==> config.mk <==
export PLATFORM = ihp-sg13g2
export DESIGN_NAME = csr_trap_unit
export DESIGN_NICKNAME = d
export VERILOG_FILES = /design/src/rtl/csr_pkg.sv /design/src/rtl/csr_irq_arbiter.sv /design/src/rtl/csr_trap_unit.sv
export SDC_FILE = /design/constraint.sdc
export NUM_CORES = 1
export LEC_CHECK = 0
export ABC_CLOCK_PERIOD_IN_PS = 12950
export BUFFER_PORTS_ARGS = -buffer_cell sg13g2_buf_4
export CAP_MARGIN = 20
export CORE_AREA = 25 25 306 309
export CTS_CLUSTER_DIAMETER = 100
export CTS_CLUSTER_SIZE = 7
export DETAILED_ROUTE_END_ITERATION = 10
export DIE_AREA = 0 0 331 334
export SLEW_MARGIN = 5
export SYNTH_ARGS = -nofsm -noshare
export SYNTH_HDL_FRONTEND = slang
export SYNTH_HIERARCHICAL = 1
export SYNTH_SLANG_ARGS = --single-unit
export TNS_END_PERCENT = 100
==> constraint.sdc <==
create_clock -name clk -period 12.95 [get_ports clk]
set_input_delay 1.295 -clock clk [delete_from_list [all_inputs] [get_ports clk]]
set_output_delay 1.295 -clock clk [all_outputs]
set_load 0.01 [all_outputs]
==> src/rtl/csr_pkg.sv <==
// Shared CSR addresses, operation encoding, trap cause codes and mstatus
// field positions for the machine-mode CSR/trap unit.
package csr_pkg;

   localparam logic [11:0] CSR_MSTATUS   = 12'h300;
   localparam logic [11:0] CSR_MIE       = 12'h304;
   localparam logic [11:0] CSR_MTVEC     = 12'h305;
   localparam logic [11:0] CSR_MEPC      = 12'h341;
   localparam logic [11:0] CSR_MCAUSE    = 12'h342;
   localparam logic [11:0] CSR_MIP       = 12'h344;
   localparam logic [11:0] CSR_MCYCLE    = 12'hB00;
   localparam logic [11:0] CSR_MCYCLEH   = 12'hB80;
   localparam logic [11:0] CSR_MINSTRET  = 12'hB02;
   localparam logic [11:0] CSR_MINSTRETH = 12'hB82;
   localparam logic [11:0] CSR_MHARTID   = 12'hF14;

   typedef enum logic [1:0] {
      CSR_OP_NONE  = 2'b00,
      CSR_OP_WRITE = 2'b01,
      CSR_OP_SET   = 2'b10,
      CSR_OP_CLEAR = 2'b11
   } csr_op_e;

   localparam logic [4:0] CAUSE_MEI        = 5'd11;
   localparam logic [4:0] CAUSE_MTI        = 5'd7;
   localparam logic [4:0] CAUSE_LOCAL_BASE = 5'd16;

   localparam int MSTATUS_MIE    = 3;
   localparam int MSTATUS_MPIE   = 7;
   localparam int MSTATUS_MPP_LO = 11;
   localparam int MSTATUS_MPP_HI = 12;

   function automatic logic [31:0] csr_apply(input csr_op_e op,
                                             input logic [31:0] old_val,
                                             input logic [31:0] wdata);
      case (op)
         CSR_OP_WRITE: return wdata;
         CSR_OP_SET:   return old_val | wdata;
         CSR_OP_CLEAR: return old_val & ~wdata;
         default:      return old_val;
      endcase
   endfunction

endpackage

==> src/rtl/csr_irq_arbiter.sv <==
// Fixed-priority interrupt encoder: MEI, then MTI, then local lines in
// ascending order. Purely combinational.
module csr_irq_arbiter
   import csr_pkg::*;
(
   input  logic [31:0] pend,
   output logic        irq_valid,
   output logic [4:0]  cause
);

   always_comb begin
      irq_valid = 1'b0;
      cause     = '0;
      // Scan from the top so the lowest-numbered local line is left standing.
      for (int i = 31; i >= int'(CAUSE_LOCAL_BASE); i--) begin
         if (pend[i]) begin
            irq_valid = 1'b1;
            cause     = 5'(i);
         end
      end
      if (pend[CAUSE_MTI]) begin
         irq_valid = 1'b1;
         cause     = CAUSE_MTI;
      end
      if (pend[CAUSE_MEI]) begin
         irq_valid = 1'b1;
         cause     = CAUSE_MEI;
      end
   end

endmodule

==> src/rtl/csr_trap_unit.sv <==
// Machine-mode CSR file with interrupt entry, mret return, 64-bit counters
// and a one-cycle PC redirect into fetch.
module csr_trap_unit
   import csr_pkg::*;
#(
   parameter int          NUM_LOCAL_IRQ = 4,
   parameter logic [31:0] MTVEC_RESET   = 32'h0000_0000,
   parameter logic [31:0] HART_ID       = 32'h0
) (
   input  logic                     clk,
   input  logic                     reset,
   input  logic [31:0]              pc,
   input  logic [11:0]              csr_addr,
   input  logic [1:0]               csr_op,
   input  logic [31:0]              csr_wdata,
   output logic [31:0]              csr_rdata,
   output logic                     csr_illegal,
   input  logic                     timer_irq,
   input  logic                     ext_irq,
   input  logic [NUM_LOCAL_IRQ-1:0] local_irq,
   input  logic                     is_mret,
   input  logic                     instr_retired,
   output logic                     redirect,
   output logic [31:0]              redirect_pc
);

   localparam logic [31:0] MIE_MASK = 32'h0000_0880 |
      (((32'h1 << NUM_LOCAL_IRQ) - 32'h1) << CAUSE_LOCAL_BASE);

   logic        mstatus_mie_q, mstatus_mie_d;
   logic        mstatus_mpie_q, mstatus_mpie_d;
   logic [31:0] mie_q, mie_d, mip_q, mip_d;
   logic [31:0] mtvec_q, mtvec_d, mepc_q, mepc_d, mcause_q, mcause_d;
   logic [63:0] mcycle_q, mcycle_d, minstret_q, minstret_d;

   logic [31:0] mstatus_rd, csr_new, vec_base;
   logic        addr_ok, wr_en, trap_take, mret_take, trap_blk;
   logic        irq_valid;
   logic [4:0]  irq_cause;

   always_comb begin
      mstatus_rd = '0;
      mstatus_rd[MSTATUS_MPP_HI:MSTATUS_MPP_LO] = 2'b11;
      mstatus_rd[MSTATUS_MIE]  = mstatus_mie_q;
      mstatus_rd[MSTATUS_MPIE] = mstatus_mpie_q;
   end

   always_comb begin
      addr_ok   = 1'b1;
      csr_rdata = '0;
      case (csr_addr)
         CSR_MSTATUS:   csr_rdata = mstatus_rd;
         CSR_MIE:       csr_rdata = mie_q;
         CSR_MTVEC:     csr_rdata = mtvec_q;
         CSR_MEPC:      csr_rdata = mepc_q;
         CSR_MCAUSE:    csr_rdata = mcause_q;
         CSR_MIP:       csr_rdata = mip_q;
         CSR_MCYCLE:    csr_rdata = mcycle_q[31:0];
         CSR_MCYCLEH:   csr_rdata = mcycle_q[63:32];
         CSR_MINSTRET:  csr_rdata = minstret_q[31:0];
         CSR_MINSTRETH: csr_rdata = minstret_q[63:32];
         CSR_MHARTID:   csr_rdata = HART_ID;
         default:       addr_ok   = 1'b0;
      endcase
   end

   assign csr_illegal = (csr_op != CSR_OP_NONE) && !addr_ok;
   assign csr_new     = csr_apply(csr_op_e'(csr_op), csr_rdata, csr_wdata);
   // Set/clear with a zero mask is a pure read and must not disturb counters.
   assign wr_en       = (csr_op != CSR_OP_NONE) && addr_ok &&
                        !(csr_op[1] && (csr_wdata == 32'h0));

   csr_irq_arbiter u_arb (
      .pend      (mip_q & mie_q),
      .irq_valid (irq_valid),
      .cause     (irq_cause)
   );

   assign mret_take   = !reset && is_mret;
   assign trap_take   = !reset && mstatus_mie_q && irq_valid && !is_mret;
   assign trap_blk    = trap_take || mret_take;
   assign redirect    = trap_take || mret_take;
   assign vec_base    = {mtvec_q[31:2], 2'b00};
   assign redirect_pc = mret_take ? mepc_q :
                        (mtvec_q[1:0] == 2'b01) ? vec_base + {25'b0, irq_cause, 2'b00} :
                        vec_base;

   always_comb begin
      mip_d = '0;
      mip_d[CAUSE_MTI] = timer_irq;
      mip_d[CAUSE_MEI] = ext_irq;
      mip_d[int'(CAUSE_LOCAL_BASE) +: NUM_LOCAL_IRQ] = local_irq;
   end

   always_comb begin
      mstatus_mie_d  = mstatus_mie_q;
      mstatus_mpie_d = mstatus_mpie_q;
      mie_d          = mie_q;
      mtvec_d        = mtvec_q;
      mepc_d         = mepc_q;
      mcause_d       = mcause_q;
      mcycle_d       = mcycle_q + 64'd1;
      minstret_d     = minstret_q + 64'(instr_retired);
      if (wr_en) begin
         case (csr_addr)
            CSR_MSTATUS: if (!trap_blk) begin
               mstatus_mie_d  = csr_new[MSTATUS_MIE];
               mstatus_mpie_d = csr_new[MSTATUS_MPIE];
            end
            CSR_MIE:       mie_d = csr_new & MIE_MASK;
            CSR_MTVEC:     mtvec_d = {csr_new[31:2], csr_new[1] ? mtvec_q[1:0] : csr_new[1:0]};
            CSR_MEPC:      if (!trap_blk) mepc_d = {csr_new[31:2], 2'b00};
            CSR_MCAUSE:    if (!trap_blk) mcause_d = csr_new;
            CSR_MCYCLE:    mcycle_d = {mcycle_q[63:32], csr_new};
            CSR_MCYCLEH:   mcycle_d = {csr_new, mcycle_q[31:0]};
            CSR_MINSTRET:  minstret_d = {minstret_q[63:32], csr_new};
            CSR_MINSTRETH: minstret_d = {csr_new, minstret_q[31:0]};
            default: ;
         endcase
      end
      if (trap_take) begin
         mepc_d         = pc;
         mcause_d       = {1'b1, 26'b0, irq_cause};
         mstatus_mpie_d = mstatus_mie_q;
         mstatus_mie_d  = 1'b0;
      end else if (mret_take) begin
         mstatus_mie_d  = mstatus_mpie_q;
         mstatus_mpie_d = 1'b1;
      end
   end

   always_ff @(posedge clk or posedge reset) begin
      if (reset) begin
         mstatus_mie_q  <= 1'b0;
         mstatus_mpie_q <= 1'b0;
         mie_q          <= '0;
         mip_q          <= '0;
         mtvec_q        <= MTVEC_RESET;
         mepc_q         <= '0;
         mcause_q       <= '0;
         mcycle_q       <= '0;
         minstret_q     <= '0;
      end else begin
         mstatus_mie_q  <= mstatus_mie_d;
         mstatus_mpie_q <= mstatus_mpie_d;
         mie_q          <= mie_d;
         mip_q          <= mip_d;
         mtvec_q        <= mtvec_d;
         mepc_q         <= mepc_d;
         mcause_q       <= mcause_d;
         mcycle_q       <= mcycle_d;
         minstret_q     <= minstret_d;
      end
   end

endmodule

==> parameters.txt <==
Parameter                              Value

Hold path
  Worst hold path endpoint ... mcause_q[30]$_DFFE_PP0P_
  Start point of the worst min-delay path ... mcause_q[30]$_DFFE_PP0P_
  Worst hold stages ... 2
  Class of the tightest hold or removal check ... flop to flop

Floorplanning
  Total die area ... approximately 0.11 mm2
  Width of the die ... 331 um
  Std-Cell Rows ... 74
  Area of the core region ... 0.0784 mm2
  Die height ... 334 um
  Num ports ... 154
  Number of tap instances ... 0
  Initial core utilization ... 0.399

Setup path
  Capturing point of the worst reg2reg path ... minstret_q[63]$_DFFE_PP0P_
  Maximum fanout encountered on the critical timing path ... 7
  Required arrival time at the worst endpoint ... roughly 12 ns
  Reg2Reg Depth ... 8
  Crit Path Category ... input pin to output port
  Type of element capturing the critical path ... output port
  CP arrival ... roughly 3.4 ns
  Startpoint types ... input pin
  Minimum setup slack among reg-to-reg paths ... between 10 and 15 ns
  Worst reg2reg path startpoint ... minstret_q[23]$_DFFE_PP0P_

Clock tree
  Clock Tree Buf Depth ... 3
  Clock input transition at the sequential cells of the worst setup and hold paths ... around 0.020 ns
  Root buffer cell ... buf_16
  TritonCTS clock tree ... built
  H-tree levels ... 3
  Count of hold buffers inserted by post-cts repair ... 0
  CTS Buf Count ... 43
  TritonCTS Sinks ... between 200 and 250
  Insertion delay of the later-clocked pin in the worst-skew pair ... roughly 0.27 ns
  Cts repair resizes ... 0
  Post-CTS setup buffer count ... 0

STA
  Worst slew slack as a fraction of its limit ... 0.484
  Pins over their fanout limit ... 0
  Count of endpoints failing setup in the final report ... 0
  RSZ-0062 raised after global routing ... false
  Worst path setup slack after routing ... 8.30 ns
  Clock skew ... 0.00725 ns
  Final clock period utilization by the worst path ... 0.359
  Final-layout setup total negative slack ... 0 ns
  Max Freq ... 215 MHz
  Final Max Tran Viols ... 0
  Worst-Margin Slew ... 1.29 ns
  Min cycle time layout ... roughly 4.6 ns
  Final Hold Fails ... 0

Place
  Worst slack after detailed placement ... 8.41 ns
  Detailed-placement wirelength estimate ... 81100 um
  Final weighted congestion in routability-driven placement ... about 0.59
  Buffers added on ports ... 153

Route
  Per-cell routed wire length ... around 42 um
  Number of violations reported at the end of detailed-routing iteration 0 ... around 1700
  Total iterations of the first detailed-routing run ... 5
  Total wire length ... 100000 um
  Via density per instance ... 7.66
  Detailed-route DRC error count ... 0
  Final antenna-violating net count ... 0
  Vias post-DR ... 18204

Yosys
  Synth warnings ... 4
  Top cell types by occurrence after synthesis ... o21ai_1, dfrbpq_1, buf_1
  Count leader, synth ... o21ai_1
  Synthesized area per cell ... approximately 14 um2
  Post-synthesis cell type count ... 35
  Primary flip-flop cell chosen by synthesis mapping ... dfrbpq_1
  Synthesized flop and latch total ... between 200 and 250
  Syn Std Cell Area ... 0.0313 mm2
  Sequential cell area fraction in the yosys report ... 0.371
  Proportion of netlist area held by the largest area contributor ... 0.371
  Post-synthesis cell count ... 2280
  Largest area contributor in the synthesized netlist ... dfrbpq_1
  Top post-synthesis cells by area ... dfrbpq_1, o21ai_1, a21oi_1, buf_1, a221oi_1

GRT
  First-pass GRT wire length ... ~140000 um
  Largest net degree at the start of global routing ... 9
  Global-route total usage across every layer ... 0.115
  Number of global-route vias before repair ... about 17000
  Initial antenna violation count ... 0
  Residual overflow from global routing ... 0

Finish
  Synthesis-to-layout area growth ... 10.4%
  Share of layout cells above drive strength 1 ... 0.0917
  ANT cells ... 0
  Total Nets Final ... between 2000 and 2500

Run
  Number of max-cap violations ... 0

Pwr
  Pwr per Cell Area ... about 60 mW/mm2
  Leakage ... approximately 2900 nW
  Worst voltage drop across the vdd grid ... around 2.3 mV

Run status
  Status ... completed
==> final cells by class <==
| type | count | area (um2) |
|---|---|---|
| Clock inverter | 1 | 5.44 |
| Sequential cell | 237 | 11600 |
| Clock buffer | 49 | 2220 |
| Tie cell | 39 | 283 |
| Fill cell | 4765 | 43900 |
| Timing Repair Buffer | 362 | 3740 |
| Multi-Input combinational cell | 1610 | 16300 |
| Inverter | 79 | 430 |
==> sequential cells by signal, summed over array words and instances (netlist names) <==
name and cells:
mie_q 6, mstatus_mpie_q 1, mip_q 6, mstatus_mie_q 1
mtvec_q 31, mepc_q 32, mcause_q 32, minstret_q 64
mcycle_q 64
==> through the flow <==
stage | area, um2 | std cells | total power, W | hold WS, ns | util
finish | 34600 | 2377 | 0.00209 | 0.286 | 0.441
global route | 34600 | 2377 | 0.00213 | 0.302 | 0.441
CTS | 34600 | 2377 | 0.00208 | 0.285 | 0.441
detailed placement | 32300 | 2327 | 0.00128 | 0.279 | 0.412
global placement | 32300 | 2327 | 0.00128 | 0.273 | 0.412
floorplan | 31600 | 2318 | 0.00121 | 0.260 | -
==> cell families after synthesis <==
family	share of synthesized area
flip-flops	0.371
AO/OA/AOI/OAI	0.218
AND/OR/NAND/NOR	0.250
buffers and inverters	0.109
other	0.000232
XOR/XNOR	0.0186
multiplexers	0.0332
==> power breakdown <==
part           internal (W)  switching (W)  total [W]
Clock              0.000550       0.000254   0.000806
Sequential          0.00105      0.0000534    0.00111
Combinational     0.0000692       0.000110   0.000179
Total               0.00167       0.000417    0.00209
==> cells in the final DEF (no fill, tap or decap), types with 25 or more instances in the layout <==
cell and n:
and2_1 75, nor3_1 36, o21ai_1 239, a21oi_1 193, nand2_1 174, nand3_1 109
nor4_1 29, nand4_1 49, a22oi_1 112, buf_1 209, nor2b_1 25, dfrbpq_1 237
nor2_1 168, mux2_1 51, and3_1 32, nand2b_1 61, a221oi_1 92, and4_1 31
inv_1 80, tielo 39, buf_4 153, a21o_1 28, buf_16 49
==> how the worst max path moves through the flow <==
stage	startpoint	endpoint	slack [ns]	cells after the start
after detailed placement	csr_addr[10]	csr_rdata[9]	8.41	9
after CTS	csr_addr[10]	csr_rdata[9]	8.39	9
after global placement	csr_addr[10]	csr_rdata[9]	8.50	9
after global routing	csr_addr[10]	csr_rdata[9]	8.23	9
final	csr_addr[10]	csr_rdata[9]	8.30	9
after floorplan	reset	redirect_pc[21]	6.02	4
==> metal layers <==
metal   track usage  up-vias  routed length [um]
Metal3        0.195     1135               47300
Metal5     0.000125        -                 531
Metal1            -     8337                   -
Metal2        0.257     8664               43400
Metal4       0.0128       68                8880
==> critical path, cell delays in order <==
cell and delay [ns]:
buf_4 0.08, or4_1 0.30, buf_1 0.16, nor4_1 0.53, and2_1 0.32, buf_1 0.22, a22oi_1 0.12, nand2_1 0.17
buf_4 0.16
No activity file was read; power rests on OpenSTA's default activity.
